--- config.mk ---
export PLATFORM = asap7
export DESIGN_NAME = down_counter_flat
export DESIGN_NICKNAME = d
export VERILOG_FILES = /design/src/rtl/down_counter_if.sv /design/src/rtl/down_counter.sv /design/src/flat_wrapper.sv
export SDC_FILE = /design/constraint.sdc
export NUM_CORES = 1
export LEC_CHECK = 0
export BUFFER_PORTS_ARGS = -buffer_cell BUFx2_ASAP7_75t_R
export CAP_MARGIN = 20
export CORE_AREA = 1 1 5.9 6.1
export CORNER = TC
export CTS_CLUSTER_SIZE = 10
export DETAILED_ROUTE_END_ITERATION = 8
export DIE_AREA = 0 0 6.9 7.1
export HOLD_SLACK_MARGIN = 3.0
export PLACE_DENSITY = 0.67
export REMOVE_ABC_BUFFERS = 1
export SLEW_MARGIN = 5
export SYNTH_ARGS = -nofsm -noshare
export SYNTH_HDL_FRONTEND = slang
export SYNTH_SLANG_ARGS = --single-unit
--- constraint.sdc ---
# times in ps, capacitances in fF
create_clock -name clk -period 211 [get_ports clk]
set_input_delay 42.2 -clock clk [delete_from_list [all_inputs] [get_ports clk]]
set_output_delay 42.2 -clock clk [all_outputs]
set_load 0.5 [all_outputs]
--- src/rtl/down_counter_if.sv ---
// ============================================================================
//  Module      : down_counter_if
//  Description : Control/status bundle for down_counter. The master side
//                issues load/enable/start; the slave side (the counter)
//                returns the count and its status flags.
//  Revision    : 1.0  initial release
// ============================================================================
`default_nettype none

interface down_counter_if #(
  parameter int WIDTH = 8
);

  logic             enable;  // count-down enable
  logic             load;    // one-cycle load request
  logic [WIDTH-1:0] start;   // reload value
  logic [WIDTH-1:0] out;     // current count (registered)
  logic             busy;    // counting in progress
  logic             done;    // terminal-count pulse
  logic             zero;    // out == 0 (combinational)

  // Controller side: drives requests, observes the counter.
  modport master (
    output enable,
    output load,
    output start,
    input  out,
    input  busy,
    input  done,
    input  zero
  );

  // Counter side: consumes requests, reports count and status.
  modport slave (
    input  enable,
    input  load,
    input  start,
    output out,
    output busy,
    output done,
    output zero
  );

endinterface

`default_nettype wire

--- src/rtl/down_counter.sv ---
// ============================================================================
//  Module      : down_counter
//  Description : Loadable down counter with terminal-count detection. Used as
//                a measurement-window timer: load a cycle count, decrement on
//                enable, stop at zero and pulse done for one cycle.
//                Optional macro DOWN_COUNTER_AUTO_RELOAD_EN turns the DONE
//                cycle into an automatic reload, giving a periodic timer with
//                period start + 1 cycles.
//  Revision    : 1.0  initial release
// ============================================================================
`default_nettype none

module down_counter #(
  parameter int WIDTH = 8
) (
  input  wire logic     clk,
  input  wire logic     reset,
  down_counter_if.slave bus
);

  typedef enum logic [1:0] {
    IDLE  = 2'd0,
    COUNT = 2'd1,
    DONE  = 2'd2
  } state_t;

  localparam logic [WIDTH-1:0] C_ONE  = WIDTH'(1);
  localparam logic [WIDTH-1:0] C_ZERO = '0;

  state_t           state_q;
  logic [WIDTH-1:0] out_q;
  logic             busy_q;
  logic             done_q;

  // Next-count candidates used by the state machine.
  logic [WIDTH-1:0] out_dec_d;
  logic             start_nz_d;
  logic             last_step_d;

  // Decrement path; only taken when out_q > 1, so it never wraps.
  always_comb begin
    out_dec_d   = out_q - C_ONE;
    start_nz_d  = (bus.start != C_ZERO);
    // out_q == 0 cannot occur in COUNT; treating it as the last step anyway
    // keeps the counter from ever wrapping if the register were disturbed.
    last_step_d = (out_q <= C_ONE);
  end

  // Counter state machine with registered count and status flags.
  always_ff @(posedge clk) begin
    if (reset) begin
      state_q <= IDLE;
      out_q   <= bus.start;
      busy_q  <= 1'b0;
      done_q  <= 1'b0;
    end else if (bus.load) begin
      // Load wins from every state; a zero load goes straight to DONE.
      out_q   <= bus.start;
      state_q <= start_nz_d ? COUNT : DONE;
      busy_q  <= start_nz_d;
      done_q  <= ~start_nz_d;
    end else begin
      case (state_q)
        IDLE: begin
          state_q <= IDLE;
          busy_q  <= 1'b0;
          done_q  <= 1'b0;
        end

        COUNT: begin
          if (bus.enable && last_step_d) begin
            out_q   <= C_ZERO;
            state_q <= DONE;
            busy_q  <= 1'b0;
            done_q  <= 1'b1;
          end else begin
            if (bus.enable) begin
              out_q <= out_dec_d;
            end
            state_q <= COUNT;
            busy_q  <= 1'b1;
            done_q  <= 1'b0;
          end
        end

        DONE: begin
`ifdef DOWN_COUNTER_AUTO_RELOAD_EN
          // Periodic mode: restart the window from the current start value.
          out_q   <= bus.start;
          state_q <= start_nz_d ? COUNT : DONE;
          busy_q  <= start_nz_d;
          done_q  <= ~start_nz_d;
`else
          // One-shot mode: park at zero until the next load or reset.
          out_q   <= C_ZERO;
          state_q <= IDLE;
          busy_q  <= 1'b0;
          done_q  <= 1'b0;
`endif
        end

        default: begin
          state_q <= IDLE;
          busy_q  <= 1'b0;
          done_q  <= 1'b0;
        end
      endcase
    end
  end

  // Status outputs; zero is decoded straight from the count register.
  always_comb begin
    bus.out  = out_q;
    bus.busy = busy_q;
    bus.done = done_q;
    bus.zero = (out_q == C_ZERO);
  end

endmodule

`default_nettype wire

--- src/flat_wrapper.sv ---
// flat-port wrapper written by rule: the top's interface ports become plain ports
module down_counter_flat 
#(
  parameter int WIDTH = 8
)
  (clk, reset, bus_enable, bus_load, bus_start, bus_out, bus_busy, bus_done, bus_zero);
  down_counter_if #(.WIDTH(WIDTH)) bus_i ();
  input  wire logic clk;
  input  wire logic reset;
  input wire logic [$bits(bus_i.enable)-1:0] bus_enable;
  input wire logic [$bits(bus_i.load)-1:0] bus_load;
  input wire logic [$bits(bus_i.start)-1:0] bus_start;
  output wire logic [$bits(bus_i.out)-1:0] bus_out;
  output wire logic [$bits(bus_i.busy)-1:0] bus_busy;
  output wire logic [$bits(bus_i.done)-1:0] bus_done;
  output wire logic [$bits(bus_i.zero)-1:0] bus_zero;
  assign bus_i.enable = bus_enable;
  assign bus_i.load = bus_load;
  assign bus_i.start = bus_start;
  assign bus_out = bus_i.out;
  assign bus_busy = bus_i.busy;
  assign bus_done = bus_i.done;
  assign bus_zero = bus_i.zero;
  down_counter #(.WIDTH(WIDTH)) u_core (.clk(clk), .reset(reset), .bus(bus_i));
endmodule
--- asap7_excerpts/config.mk ---
# From asap7/config.mk (excerpt)
# The design's config.mk overrides what is set with ?=.
export DONT_USE_CELLS          = *x1p*_ASAP7* *xp*_ASAP7*
export DONT_USE_CELLS          += SDF* ICG*
export IO_PLACER_H             ?= M4
export IO_PLACER_V             ?= M5
export PLACE_DENSITY ?= 0.60
export MIN_ROUTING_LAYER       ?= M2
export MIN_CLK_ROUTING_LAYER   ?= M4
export MAX_ROUTING_LAYER       ?= M7
--- asap7_excerpts/tech.lef ---
# From asap7/lef/asap7_tech_1x_201209.lef (excerpt)
LAYER M1
  TYPE ROUTING ;
  DIRECTION VERTICAL ;
  PITCH 0.036 ;
  WIDTH 0.018 ;
END M1
LAYER M2
  TYPE ROUTING ;
  DIRECTION HORIZONTAL ;
  WIDTH 0.018 ;
  PITCH 0.045 0.036 ;
END M2
LAYER M3
  TYPE ROUTING ;
  DIRECTION VERTICAL ;
  PITCH 0.036 ;
  WIDTH 0.018 ;
END M3
LAYER M4
  TYPE ROUTING ;
  DIRECTION HORIZONTAL ;
  PITCH 0.048 ;
  WIDTH 0.024 ;
END M4
LAYER M5
  TYPE ROUTING ;
  DIRECTION VERTICAL ;
  PITCH 0.048 ;
  WIDTH 0.024 ;
END M5
LAYER M6
  TYPE ROUTING ;
  DIRECTION HORIZONTAL ;
  PITCH 0.064 ;
  WIDTH 0.032 ;
END M6
LAYER M7
  TYPE ROUTING ;
  DIRECTION VERTICAL ;
  PITCH 0.064 ;
  WIDTH 0.032 ;
  TYPE ROUTING ;
  DIRECTION VERTICAL ;
END M7
# From asap7/lef/asap7sc7p5t_28_R_1x_220121a.lef (excerpt)
SITE asap7sc7p5t
  CLASS CORE ;
  SIZE 0.054 BY 0.270 ;
END asap7sc7p5t
--- asap7_excerpts/setRC.tcl ---
# From asap7/setRC.tcl (excerpt)
# Resistance in kohm and capacitance in fF, per um of wire. Final timing uses extracted values instead.
set_layer_rc -layer M2 -resistance 4.62311E-02 -capacitance 1.84542E-01
set_layer_rc -layer M3 -resistance 3.63251E-02 -capacitance 1.53955E-01
set_layer_rc -layer M4 -resistance 2.03083E-02 -capacitance 1.89434E-01
set_layer_rc -layer M5 -resistance 1.93005E-02 -capacitance 1.71593E-01
set_layer_rc -layer M6 -resistance 1.18619E-02 -capacitance 1.76146E-01
set_layer_rc -layer M7 -resistance 1.25311E-02 -capacitance 1.47030E-01
set_wire_rc -signal -resistance 3.23151E-02 -capacitance 1.73323E-01
set_wire_rc -clock -resistance 5.13971E-02 -capacitance 1.44549E-01
--- asap7_excerpts/cells.lib ---
/* Parts of the Liberty data used for synthesis and timing (excerpt, values as in the source).
   Cells: for some kinds of gate, the type with the most total area after synthesis (run 1). Some
   cells of the worst setup path after synthesis (run 1) are included. Delay tables are given for
   some arcs of that path, cut to the rows and columns near its slews and loads. Of an arc's
   conditions, only those that set its delay on the path are kept. Further tables are examples, with
   their first few index points only. Units and nominal conditions, the same in each file, are given
   once. Other cells, attributes and tables are omitted. */
/* asap7/lib/NLDM/asap7sc7p5t_AO_RVT_TT_nldm_211120.lib.gz */
library (asap7sc7p5t_AO_RVT_TT_nldm_211120) {
  delay_model : table_lookup;
  capacitive_load_unit (1,ff);
  leakage_power_unit : "1pW";
  time_unit : "1ps";
  voltage_unit : "1V";
  nom_temperature : 25;
  nom_voltage : 0.7;
  operating_conditions (PVT_0P7V_25C) {
    process : 1;
    temperature : 25;
    voltage : 0.7;
  }
  lu_table_template (delay_template_7x7_x1) {
    variable_1 : input_net_transition;
    variable_2 : total_output_net_capacitance;
  }
  cell (AO22x1_ASAP7_75t_R) {
    area : 0.13122;
    leakage_power () {
      value : 109.675;
    }
    pin (Y) {
      direction : output;
      function : "(A1 * A2) + (B1 * B2)";
    }
    pin (A1) {
      direction : input;
      capacitance : 0.373286;
      rise_capacitance : 0.373286;
      fall_capacitance : 0.372736;
    }
    pin (A2) {
      direction : input;
      capacitance : 0.408576;
      rise_capacitance : 0.404259;
      fall_capacitance : 0.408576;
    }
    pin (B1) {
      direction : input;
      capacitance : 0.396932;
      rise_capacitance : 0.396932;
      fall_capacitance : 0.391589;
    }
    pin (B2) {
      direction : input;
      capacitance : 0.423442;
      rise_capacitance : 0.423442;
      fall_capacitance : 0.423239;
    }
  }
  cell (AOI221x1_ASAP7_75t_R) {
    area : 0.20412;
    pin (Y) {
      direction : output;
      function : "(!A1 * !B1 * !C) + (!A1 * !B2 * !C) + (!A2 * !B1 * !C) + (!A2 * !B2 * !C)";
      timing () {
        related_pin : "B1";
        timing_sense : negative_unate;
        timing_type : combinational;
        when : "(A1 * !A2 * B2 * !C)";
        cell_fall (delay_template_7x7_x1) {
          index_1 ("10, 20");
          index_2 ("2.88, 5.76");
          values ( \
            "27.2103, 43.7194", \
            "30.4407, 46.8272" \
          );
        }
      }
    }
    pin (A1) {
      direction : input;
      capacitance : 0.882277;
      rise_capacitance : 0.86557;
      fall_capacitance : 0.882277;
    }
    pin (A2) {
      direction : input;
      capacitance : 0.835462;
      rise_capacitance : 0.826787;
      fall_capacitance : 0.835462;
    }
    pin (B1) {
      direction : input;
      capacitance : 0.88196;
      rise_capacitance : 0.869518;
      fall_capacitance : 0.88196;
    }
    pin (B2) {
      direction : input;
      capacitance : 0.841105;
      rise_capacitance : 0.8349;
      fall_capacitance : 0.841105;
    }
    pin (C) {
      direction : input;
      capacitance : 0.869254;
      rise_capacitance : 0.869254;
      fall_capacitance : 0.868518;
    }
  }
}
/* asap7/lib/NLDM/asap7sc7p5t_INVBUF_RVT_TT_nldm_220122.lib.gz */
library (asap7sc7p5t_INVBUF_RVT_TT_nldm_211120) {
  cell (INVx1_ASAP7_75t_R) {
    area : 0.04374;
    leakage_power () {
      value : 51.1588;
    }
    pin (Y) {
      direction : output;
      function : "!A";
    }
    pin (A) {
      direction : input;
      capacitance : 0.619928;
      rise_capacitance : 0.619928;
      fall_capacitance : 0.619647;
    }
  }
}
/* asap7/lib/NLDM/asap7sc7p5t_OA_RVT_TT_nldm_211120.lib.gz */
library (asap7sc7p5t_OA_RVT_TT_nldm_211120) {
  lu_table_template (delay_template_7x7_x1) {
    variable_1 : input_net_transition;
    variable_2 : total_output_net_capacitance;
  }
  cell (OA211x2_ASAP7_75t_R) {
    area : 0.11664;
    pin (Y) {
      direction : output;
      function : "(A1 * B * C) + (A2 * B * C)";
      timing () {
        related_pin : "C";
        timing_sense : positive_unate;
        timing_type : combinational;
        when : "(A1 * A2 * B)";
        cell_fall (delay_template_7x7_x1) {
          index_1 ("40, 80");
          index_2 ("1.44, 2.88, 5.76");
          values ( \
            "49.774, 53.8421, 60.2916", \
            "64.0913, 68.2256, 74.6866" \
          );
        }
      }
    }
    pin (A1) {
      direction : input;
      capacitance : 0.488092;
      rise_capacitance : 0.483123;
      fall_capacitance : 0.488092;
    }
    pin (A2) {
      direction : input;
      capacitance : 0.516908;
      rise_capacitance : 0.516651;
      fall_capacitance : 0.516908;
    }
    pin (B) {
      direction : input;
      capacitance : 0.393812;
      rise_capacitance : 0.393812;
      fall_capacitance : 0.387549;
    }
    pin (C) {
      direction : input;
      capacitance : 0.404454;
      rise_capacitance : 0.404454;
      fall_capacitance : 0.395856;
    }
  }
}
/* asap7/lib/NLDM/asap7sc7p5t_SEQ_RVT_TT_nldm_220123.lib */
library (asap7sc7p5t_SEQ_RVT_TT_nldm_220123) {
  lu_table_template (delay_template_7x7) {
    variable_1 : input_net_transition;
    variable_2 : total_output_net_capacitance;
  }
  power_lut_template (passive_power_template_7x1) {
    variable_1 : input_transition_time;
  }
  cell (DFFHQNx1_ASAP7_75t_R) {
    area : 0.2916;
    leakage_power () {
      value : 229.737;
    }
    pin (QN) {
      direction : output;
      function : "IQN";
      timing () {
        related_pin : "CLK";
        timing_sense : non_unate;
        timing_type : rising_edge;
        cell_rise (delay_template_7x7) {
          index_1 ("5, 10, 20");
          index_2 ("2.88, 5.76");
          values ( \
            "59.6949, 73.0025", \
            "61.4278, 74.7336", \
            "64.6866, 77.9935" \
          );
        }
      }
    }
    pin (CLK) {
      direction : input;
      capacitance : 0.474736;
      rise_capacitance : 0.474467;
      fall_capacitance : 0.474736;
      internal_power () {
        when : "(!D * !QN)";
        fall_power (passive_power_template_7x1) {
          index_1 ("5, 10, 20");
          values ( \
            "0.573837, 0.570405, 0.564506" \
          );
        }
      }
    }
    pin (D) {
      direction : input;
      capacitance : 0.558822;
      rise_capacitance : 0.558822;
      fall_capacitance : 0.555706;
    }
    ff (IQN,IQNN) {
      clocked_on : "CLK";
      next_state : "!D";
    }
  }
}
/* asap7/lib/NLDM/asap7sc7p5t_SIMPLE_RVT_TT_nldm_211120.lib.gz */
library (asap7sc7p5t_SIMPLE_RVT_TT_nldm_211120) {
  lu_table_template (delay_template_7x7_x1) {
    variable_1 : input_net_transition;
    variable_2 : total_output_net_capacitance;
  }
  cell (AND3x1_ASAP7_75t_R) {
    area : 0.08748;
    leakage_power () {
      value : 100.76;
    }
    pin (Y) {
      direction : output;
      function : "(A * B * C)";
    }
    pin (A) {
      direction : input;
      capacitance : 0.589755;
      rise_capacitance : 0.589102;
      fall_capacitance : 0.589755;
    }
    pin (B) {
      direction : input;
      capacitance : 0.553015;
      rise_capacitance : 0.553015;
      fall_capacitance : 0.541101;
    }
    pin (C) {
      direction : input;
      capacitance : 0.55229;
      rise_capacitance : 0.55229;
      fall_capacitance : 0.539277;
    }
  }
  cell (AND4x2_ASAP7_75t_R) {
    area : 0.11664;
    pin (Y) {
      direction : output;
      function : "(A * B * C * D)";
      timing () {
        related_pin : "B";
        timing_sense : positive_unate;
        timing_type : combinational;
        cell_rise (delay_template_7x7_x1) {
          index_1 ("40, 80");
          index_2 ("1.44, 2.88");
          values ( \
            "42.3381, 47.066", \
            "49.8737, 54.7035" \
          );
        }
      }
    }
    pin (A) {
      direction : input;
      capacitance : 0.594102;
      rise_capacitance : 0.593134;
      fall_capacitance : 0.594102;
    }
    pin (B) {
      direction : input;
      capacitance : 0.551155;
      rise_capacitance : 0.551155;
      fall_capacitance : 0.540222;
    }
    pin (C) {
      direction : input;
      capacitance : 0.548683;
      rise_capacitance : 0.548683;
      fall_capacitance : 0.536434;
    }
    pin (D) {
      direction : input;
      capacitance : 0.565816;
      rise_capacitance : 0.565816;
      fall_capacitance : 0.553128;
    }
  }
  cell (OR3x1_ASAP7_75t_R) {
    area : 0.08748;
    pin (Y) {
      direction : output;
      function : "(A) + (B) + (C)";
      timing () {
        related_pin : "B";
        timing_sense : positive_unate;
        timing_type : combinational;
        cell_fall (delay_template_7x7_x1) {
          index_1 ("10, 20, 40");
          index_2 ("0.72, 1.44");
          values ( \
            "28.5706, 32.1562", \
            "30.9661, 34.5532", \
            "35.4464, 39.0772" \
          );
        }
      }
    }
    pin (A) {
      direction : input;
      capacitance : 0.591509;
      rise_capacitance : 0.591509;
      fall_capacitance : 0.589412;
    }
    pin (B) {
      direction : input;
      capacitance : 0.553062;
      rise_capacitance : 0.541743;
      fall_capacitance : 0.553062;
    }
    pin (C) {
      direction : input;
      capacitance : 0.553348;
      rise_capacitance : 0.540973;
      fall_capacitance : 0.553348;
    }
  }
}
## Cells and area after synthesis (run 1), for the excerpt's cell types

Cells by type:

| cell | count | area (sq um) |
|---|---|---|
| DFFHQNx1 | 10 | 2.916 |
| AO22x1 | 6 | 0.787 |
| INVx1 | 12 | 0.525 |
| AND3x1 | 4 | 0.350 |
| OA211x2 | 3 | 0.350 |
| OR3x1 | 4 | 0.350 |
| AOI221x1 | 1 | 0.204 |
| AND4x2 | 1 | 0.117 |
| types not in the excerpt (15) | 33 | 3.514 |
| total | 74 | 9.112 |

## Worst setup path after synthesis (run 1), arc by arc

OpenSTA, ideal clock, no wires.

| launch | value |
|---|---|
| kind | register to register |
| clock arrival at the launching flip-flop | 0.0 ps |

Arc by arc:

| cell | timing arc | edges | slew at the input (ps) | fanout | output load (fF) | cell delay (ps) |
|---|---|---|---|---|---|---|
| DFFHQNx1 | CLK->QN | rise->rise | 0.0 | 6 | 3.61 | 61.3 |
| AND4x2 | B->Y | rise->rise | 43.2 | 2 | 1.86 | 44.3 |
| AOI221x1 | B1->Y | rise->fall | 19.0 | 10 | 4.55 | 39.7 |
| OA211x2 | C->Y | fall->fall | 73.4 | 1 | 0.55 | 59.2 |
| OR3x1 | B->Y | fall->fall | 13.7 | 1 | 0.56 | 28.6 |

| end of the path | value |
|---|---|
| arrival | 233.1 ps |
| required time | 204.7 ps |
| setup slack | -28.4 ps |

==> results.txt, run 1 <==
Status: finished with violations
Failing checks: setup timing
Final setup vio count: 11
Final hold vios: 0
Worst rel slew slack: 0.828
H-tree depth: 1
Clock Power Share: 0.197
Total design power: 0.168 mW
Min Tclk post-route: 263 ps
CTS Sinks: 10
Post-synth top area cell: DFFHQNx1
PD cells: 11,300 nW/um^2
Worst hold slack: 27.7 ps
Unrepaired setup endpoints after global routing: true
Largest net degree at the start of global routing: 8
Worst slew pin tran: 55.1 ps
Yosys top cell area share: 0.320
M2 Use GR: 0.127
Worst EP arrival: 221 ps
First-pass GRT wire length: 375 um
Static Leakage: 12.7 nW
I/O Buffers: 22
Drt via density: 5.82
Num rows: 18
Maximum buffer depth of the clock tree: 2
WS Path Type: flop to output pin
Worst VDD drop: 4.32 mV
CP Launch Type: flop
M3 Use GR: 0.113
GRT Overall Usage: 0.0592
Total negative slack: -245 ps
Dpl ws: -27.8 ps
Avg WL per Cell: 1.46 um
Area growth syn-to-layout: 63.0%
Post-synthesis cell type count: 23
Placed cell area: 13.5 sq um
Reg area: 2.92 sq um
Global placer's final weighted congestion: 0.495
Post-DRT Antenna Nets: 0
Final Cell Area: 14.9 sq um
Die H: 7.10 um
Initial Util: 0.386
Fill count: 141
CTS tree: done
Global-route M4 utilization: 0.0284
Internal power: 0.118 mW
CTS buffer count: 3
Diode count: 0
Max Freq: 3800 MHz
Clock skew: 2.33 ps
Syn Area/Cell: 0.123 sq um
Placed cells: 151
GR Overflow Total: 0
1st-pass router iterations: 2
FF+latch count, synth: 10
Hold crit path type: input pin to flop
P_sw: 0.0501 mW
Mapped Area: 9.11 sq um
Max Cap Viol: 0
Die width: 6.90 um
Final period util: 1.25
Ys Warns: 1
Residual DRC: 0
Final WL: 236 um
Clk slew on worst S/H paths: 19 ps
Final core occ: 0.629
Hold buffer count at cts: 0
Max FO, Critical Path: 2
Via count of the routed design: 943
Starting DRT DRC Count: 14
Post-Layout Cell Count: 162
Cells after synthesis: 74
Combinational share of power: 0.398
Nets@finish: 140
Area of the die: 49.0 sq um
Worst Min Path Start: reset
Share of cells above drive strength 1: 0.579
Worst-Skew Late Latency: 39 ps
Vias in the first global route: 857
HPWL Detailed: 186 um
Critical path origin: u_core.bus.out[1]
Reg-to-Reg Start: u_core.bus.out[3]
Seq pwr share: 0.406
PnR worst setup slack: -52.3 ps
Ranking of synthesized cells by area: DFFHQNx1 (32%), AO22x1 (8.6%), AO32x1 (7.7%)
Worst EP required: 169 ps
CTS root buf: BUFx2
Area occupied by multi-input gates: 5.67 sq um
Setup crit end kind: output pin
Register area share after synthesis: 0.320
Sw Share: 0.297
I/O pins: 23
Layer with the highest usage: M2
Core box area: 23.6 sq um
Final Max Tran Viols: 0
## placed cells by master, fill, tap and decap left out
master,synthesis,layout
AND2x2,2,2
AND3x1,4,4
AND4x1,2,2
AND4x2,1,1
AND5x1,2,1
AND5x2,0,1
AO222x2,2,2
AO22x1,6,6
AO32x1,6,6
AOI21x1,2,2
AOI221x1,1,1
BUFx2,1,24
BUFx3,1,27
BUFx6f,0,3
DFFHQNx1,10,10
INVx1,12,10
INVx3,1,2
INVx4,0,1
NAND2x1,4,3
NAND2x2,0,1
NOR2x1,1,1
OA211x2,3,3
OA21x2,3,3
OR2x2,2,2
OR3x1,4,4
OR4x1,3,3
XNOR2x2,1,1
## sequential cells by signal, indices dropped and copies added (netlist names)
register,flops
u_core.bus.out,8
u_core.state_q,2
## power by group through the flow
stage	Sequential (mW)	Clock, mW	Combinational [mW]
finish	0.0683	0.0331	0.0670
global route	0.0688	0.0347	0.0699
CTS	0.0686	0.0332	0.0623
detailed placement	0.0701	0	0.0562
global placement	0.0701	0	0.0561
floorplan	0.0716	0	0.0264
## logic make-up (layout without fill, tap and decap cells)
family,after synthesis,after routing,synth area share
and+or+nand+nor,25,25,0.258
DFF,10,10,0.320
AOI/OAI and AO/OA,23,23,0.322
xor gates and xnor gates,1,1,0.0176
buffers and inverters,15,67,0.0832
## metal layers
layer  wire (um)  part of all wire  vias up
M1             -                 -      389
M2            93              0.39      481
M3           112              0.47       60
M4            23             0.097       13
M5             7             0.030        0
M6             0                 0        0
M7             0                 0        -
## path summary, 6_finish.rpt
path / cells after the start / slack, ps / end
worst max-delay path: 5 / -52 / bus_zero
worst min-delay path: 3 / 28 / u_core.state_q[1]
worst max register to register: 6 / -34 / u_core.bus.out[5]
worst min register to register: 2 / 83 / u_core.bus.out[4]
## critical path, cell delays in order, from the launching register on
cell and delay (ps):
DFFHQNx1 57, BUFx3 23, AND5x2 37, AND3x1 29, AND2x2 21, BUFx3 15
## timing repair
item,in CTS,in global routing
hold endpoints to repair,0,0
endpoints found under the setup margin,8,12
setup buffers,5,6
resized for setup,5,8
cloned,0,0
pin swaps,6,11
## cell type report
cell class	count	share of cell area
Clock buffer	3	0.0147
Inverter	13	0.0451
Multi-Input combinational cell	49	0.382
Sequential cell	10	0.196
Tap cell	36	0.0707
Timing Repair Buffer	51	0.291
## cells in the mapped netlist
master,instances
OR2x2,2
AO22x1,6
INVx3,1
DFFHQNx1,10
NAND2x1,4
AOI21x1,2
XNOR2x2,1
AND5x1,2
OA21x2,3
OR4x1,3
NOR2x1,1
OR3x1,4
AO222x2,2
OA211x2,3
BUFx3,1
AND4x2,1
AND3x1,4
INVx1,12
BUFx2,1
AND4x1,2
AO32x1,6
AOI221x1,1
AND2x2,2
Power figures use the tool's default switching activity.
==> run 2, diff against run 1 <==
Settings changed: ABC_AREA set to 1, CORE_AREA 1 1 5.9 6.1 to 1 1 6.8 7, DIE_AREA 0 0 6.9 7.1 to 0 0 7.8 8, PLACE_DENSITY 0.67 to not set.
==> run 2 against run 1 <==
  * Synthesized cell count increased by 47%
  * Global-route usage decreased by 0.42 points
  * Sequential power about the same
  * Non-clock buffer count increased by 6
  * The run still ends with setup timing unresolved
  * Combinational power increased by 75%
  * Critical path depth unchanged
  * Maximum frequency increased by 14%
  * Wire length increased by 10%
  * First-iteration DRC count decreased by 64%
  * Highest routed layer unchanged
  * Largest cell class unchanged
  * Final area increased by 29%
  * Clock power increased by 33%
==> results.txt, run 2 <==
Max FFs per register: 8
1st-pass router iterations: 2
Final Max Tran Viols: 0
Avg WL per Cell: 1.25 um
Failing checks: setup timing
Largest net degree at the start of global routing: 12
Num rows: 21
Min Tclk post-route: 231 ps
Unrepaired setup endpoints after global routing: true
Worst EP required: 169 ps
Starting DRT DRC Count: 5
Setup crit end kind: output pin
Worst-Skew Late Latency: 40 ps
WL M3: 128 um
Global placer's final weighted congestion: 0.476
Reg-to-Reg Start: u_core.bus.out[3]
Dpl ws: 3.58 ps
Status: finished with violations
Fill count: 203
Static Leakage: 16.1 nW
Share of cells above drive strength 1: 0.554
I/O pins: 23
CP Launch Type: flop
Mapped Area: 12.9 sq um
Syn Area/Cell: 0.118 sq um
DR WL M4: 24 um
Register area share after synthesis: 0.226
Die width: 7.80 um
Post-synthesis cell type count: 22
Max FO, Critical Path: 2
Ys flop type: DFFHQNx1
Final period util: 1.09
Nets@finish: 179
Drt via density: 5.08
Worst Min Path Start: reset
Critical path origin: u_core.bus.out[3]
First-pass GRT wire length: 443 um
HPWL Detailed: 208 um
Worst VDD drop: 5.82 mV
Ys Warns: 1
Diode count: 0
Worst rel slew slack: 0.856
CTS tree: done
Residual DRC: 0
Area growth syn-to-layout: 48.4%
Via count of the routed design: 1,057
CTS buffer count: 3
FFs w/ async S/R, synth: 0
Yosys top cell area share: 0.226
Die H: 8 um
CTS Sinks: 10
FF+latch count, synth: 10
Post-DRT Antenna Nets: 0
Commonest non-fill, non-tap cell in the layout: BUFx3
DRT M2 WL: 95 um
CTS root buf: BUFx2
GR Overflow Total: 0
Initial Util: 0.397
WS Path Type: flop to output pin
Worst slew pin tran: 46.1 ps
Maximum buffer depth of the clock tree: 2
GRT Overall Usage: 0.0549
Top cells by instance count after synthesis: NAND2x1 (14), NOR2x1 (13), AOI21x1 (12)
Hold crit path type: input pin to flop
Ranking of synthesized cells by area: DFFHQNx1 (23%), AOI21x1 (11%), NAND2x1 (9.5%)
Clk slew on worst S/H paths: 22 ps
Max Freq: 4340 MHz
PD cells: 12,000 nW/um^2
Post-synth top area cell: DFFHQNx1
Most frequent cells in the layout: BUFx3 (32), BUFx2 (23), NOR2x1 (13)
Count leader, synth: NAND2x1
Core box area: 32.5 sq um
Worst EP arrival: 188 ps
Final WL: 260 um
Final setup vio count: 2
Max Cap Viol: 0
Clock skew: 2.56 ps
Area of the die: 62.4 sq um
I/O Buffers: 22
H-tree depth: 1
Cells after synthesis: 109
Final hold vios: 0
Total negative slack: -28.4 ps
Total design power: 0.230 mW
PnR worst setup slack: -19.7 ps
Vias in the first global route: 1,068
## run 2: worst max-delay path, stage by stage, from the launching register on
cell,delay (ps)
DFFHQNx1,58
BUFx3,23
NAND2x1,10
NOR2x1,14
AND3x1,27
BUFx3,17
## run 2: layer usage
| metal | global-route usage | share of wire | up-vias |
|---|---|---|---|
| M1 | - | - | 461 |
| M2 | 0.112 | 0.37 | 530 |
| M3 | 0.109 | 0.49 | 55 |
| M4 | 0.0210 | 0.092 | 11 |
| M5 | 0.0272 | 0.046 | 0 |
| M6 | 0 | 0 | 0 |
| M7 | 0 | 0 | - |
## run 2: report_power, final
| part | switching, mW | internal (mW) |
|---|---|---|
| clock network | 0.0208 | 0.0232 |
| registers | 0.00441 | 0.0639 |
| logic | 0.0553 | 0.0620 |
| total | 0.0805 | 0.149 |
## run 2: final cells by class
cell class | instances | area, sq um | share of cell area
clock buffers | 4 | 0.335 | 0.0175
inverters | 14 | 0.773 | 0.0404
multi-input cells | 81 | 8.92 | 0.466
flip-flops and latches | 10 | 2.92 | 0.152
well taps | 42 | 1.22 | 0.0640
repair buffers | 57 | 4.96 | 0.259
## run 2: cells by family after synthesis
logic type | after synthesis | synth area share
xor gates and xnor gates | 2 | 0.0249
and+or+nand+nor | 51 | 0.399
DFF | 10 | 0.226
AOI/OAI and AO/OA | 28 | 0.244
buffers and inverters | 18 | 0.105
## run 2: timing repair
action | 4_1_cts | 5_1_grt
setup buffers | 12 | 9
hold buffers | 0 | 0
setup endpoints to repair | 2 | 13
hold endpoints to repair | 0 | 0
pin swaps | 5 | 9
gates resized for setup | 4 | 9
## run 2: worst paths after layout
| path | to | slack (ps) | cells after the start |
|---|---|---|---|
| max | bus_zero | -20 | 5 |
| min reg2reg | u_core.bus.out[0] | 86 | 3 |
| max reg2reg | u_core.bus.out[7] | 0.9 | 8 |
| min | u_core.state_q[1] | 35 | 3 |
## run 2: per-stage QoR
step,instance area [sq um],cells,hold slack (ps),util
after global routing,19.1,208,35.1,0.589
after detailed placement,16.5,184,79.2,0.507
after CTS,18.1,200,34.8,0.556
after global placement,16.5,184,78.8,0.507
after floorplan,12.3,105,36.9,-
final,19.1,208,35.3,0.589
==> run 3, diff against run 2 <==
Settings changed: PLACE_DENSITY set to 0.65.
==> run 3 against run 2 <==
  * The flow still finishes with violations (setup timing)
  * Count of clock-buffer cells in the layout fell by 1
  * Power fell by 11%
  * Setup slack improved by 2.3 ps
  * Sequential share of layout area rose by 1.1 points
  * Clock power fell by 24%
  * Worst hold slack improved by 0.23 ps
  * Largest power group unchanged
  * Critical path depth did not move
  * Maximum frequency rose by 1.0%
==> results.txt, run 3 (same netlist as run 2, synthesis figures left out) <==
I/O Buffers: 22
CTS tree: done
Diode count: 0
Hold crit path type: input pin to flop
Max FFs per register: 8
Maximum buffer depth of the clock tree: 2
Commonest non-fill, non-tap cell in the layout: BUFx3
CTS buffer count: 3
Post-Layout Cell Count: 198
CP Launch Type: flop
Combinational share of power: 0.500
Post-DRT Antenna Nets: 0
Global placer's final weighted congestion: 0.473
Fill count: 198
Max Cap Viol: 0
Drt via density: 5.08
Static Leakage: 14.6 nW
Total design power: 0.205 mW
Worst EP required: 169 ps
GR Overflow Total: 0
Placed cells: 184
Buf+Inv Stages, Crit Path: 2
Final hold vios: 0
Reg area: 2.92 sq um
Final Max Tran Viols: 0
Clk slew on worst S/H paths: 20 ps
Area growth syn-to-layout: 38.8%
Internal power: 0.131 mW
PD cells: 11,500 nW/um^2
Via count of the routed design: 1,005
Max FO, Critical Path: 2
Unrepaired setup endpoints after global routing: true
Sw Share: 0.362
WS Path Type: flop to output pin
1st-pass router iterations: 2
Seq pwr share: 0.336
PnR worst setup slack: -17.4 ps
Min Tclk post-route: 228 ps
Delay-heaviest family, CP: flip-flops
Vias in the first global route: 1,056
Worst VDD drop: 5.54 mV
Avg WL per Cell: 1.25 um
Final core occ: 0.551
Crit-path max cell delay: 57 ps
H-tree depth: 1
Most frequent cells in the layout: BUFx3 (25), BUFx2 (23), NAND2x1 (14)
Area of the die: 62.4 sq um
Share of cells above drive strength 1: 0.506
CTS Sinks: 10
Worst slew pin tran: 44.3 ps
Status: finished with violations
Num rows: 21
Residual DRC: 0
I/O pins: 23
Failing checks: setup timing
Cell mode on critical path: BUFx3
Final WL: 247 um
Clock skew: 2.71 ps
Die width: 7.80 um
CTS root buf: BUFx2
Largest net degree at the start of global routing: 12
Initial Util: 0.397
Clock Power Share: 0.163
First-pass GRT wire length: 422 um
Hold buffer count at cts: 0
CP max-delay cell: DFFHQNx1
Worst rel slew slack: 0.862
Max Freq: 4380 MHz
Starting DRT DRC Count: 8
Final setup vio count: 2
Total negative slack: -23.4 ps
Area occupied by multi-input gates: 8.68 sq um
Worst EP arrival: 186 ps
GRT Overall Usage: 0.0534
Die H: 8 um
Nets@finish: 170
HPWL Detailed: 210 um
P_sw: 0.0743 mW
Final period util: 1.08
Worst-Skew Late Latency: 40 ps
Setup crit end kind: output pin
Core box area: 32.5 sq um
Critical Path, Cell by Cell: BUFx3, NAND2x1, NOR2x1, AND3x1, BUFx3
==> run 3: cell count changes in the layout (fill, tap and decap cells not counted) <==
| cell | previous run | this run |
|---|---|---|
| BUFx3 | 32 | 25 |
| BUFx4f | 2 | 0 |
| BUFx6f | 4 | 3 |
| NAND2x1 | 11 | 14 |
| NAND2x2 | 3 | 0 |
| NAND3x1 | 2 | 3 |
| NAND3x2 | 1 | 0 |
| NOR2x1 | 13 | 12 |
| NOR2x2 | 7 | 8 |
==> run 3: routing by layer <==
metal	global-route usage	routed length, um	vias up
M6	0	0	0
M4	0.0298	24	12
M1	-	-	443
M2	0.107	96	502
M7	0	0	-
M3	0.102	116	48
M5	0.0245	9	0
==> run 3: final timing paths <==
check | to | startpoint | slack [ps] | cells past startpoint
setup / recovery | bus_zero | u_core.bus.out[3] | -17 | 5
hold / removal | u_core.state_q[1] | reset | 36 | 3
setup reg to reg | u_core.bus.out[5] | u_core.bus.out[1] | 11 | 7
hold reg to reg | u_core.bus.out[6] | u_core.bus.out[6] | 85 | 2
==> run 3: area by class of cell <==
type	instances	area share
repair buffers	48	0.228
inverters	14	0.0432
multi-input cells	81	0.485
well taps	42	0.0685
clock buffers	3	0.0122
flip-flops and latches	10	0.163
==> run 3: power groups by stage <==
stage	logic (mW)	clock network (mW)	registers, mW
finish	0.103	0.0335	0.0690
global placement	0.0869	0	0.0713
global route	0.107	0.0358	0.0695
CTS	0.0975	0.0341	0.0690
detailed placement	0.0872	0	0.0715
floorplan	0.0510	0	0.0766
==> run 3: worst register-to-register path, stage delays in order (launching register included) <==
cell and delay, ps:
DFFHQNx1 58, BUFx3 26, NAND2x1 19, NOR2x2 15, AOI21x1 16, BUFx6f 26
OAI21x1 17, AOI21x1 13
==> run 3: stage by stage <==
step / hold WS, ps / setup WS [ps] / instance area, sq um
finish: 35.5 / -17.4 / 17.9
global placement: 80.6 / 13.3 / 16.5
CTS: 35.1 / -18.4 / 17.4
floorplan: 36.9 / -9.80 / 12.3
detailed placement: 81.8 / 9.86 / 16.5
global route: 35.7 / -26.9 / 17.9
==> run 3: repair_timing <==
action,4_1_cts,5_1_grt
hold endpoints to repair,0,0
resized for setup,5,5
pin swaps,1,0
endpoints found under the setup margin,1,3
setup buffers,7,4
cloned,0,0
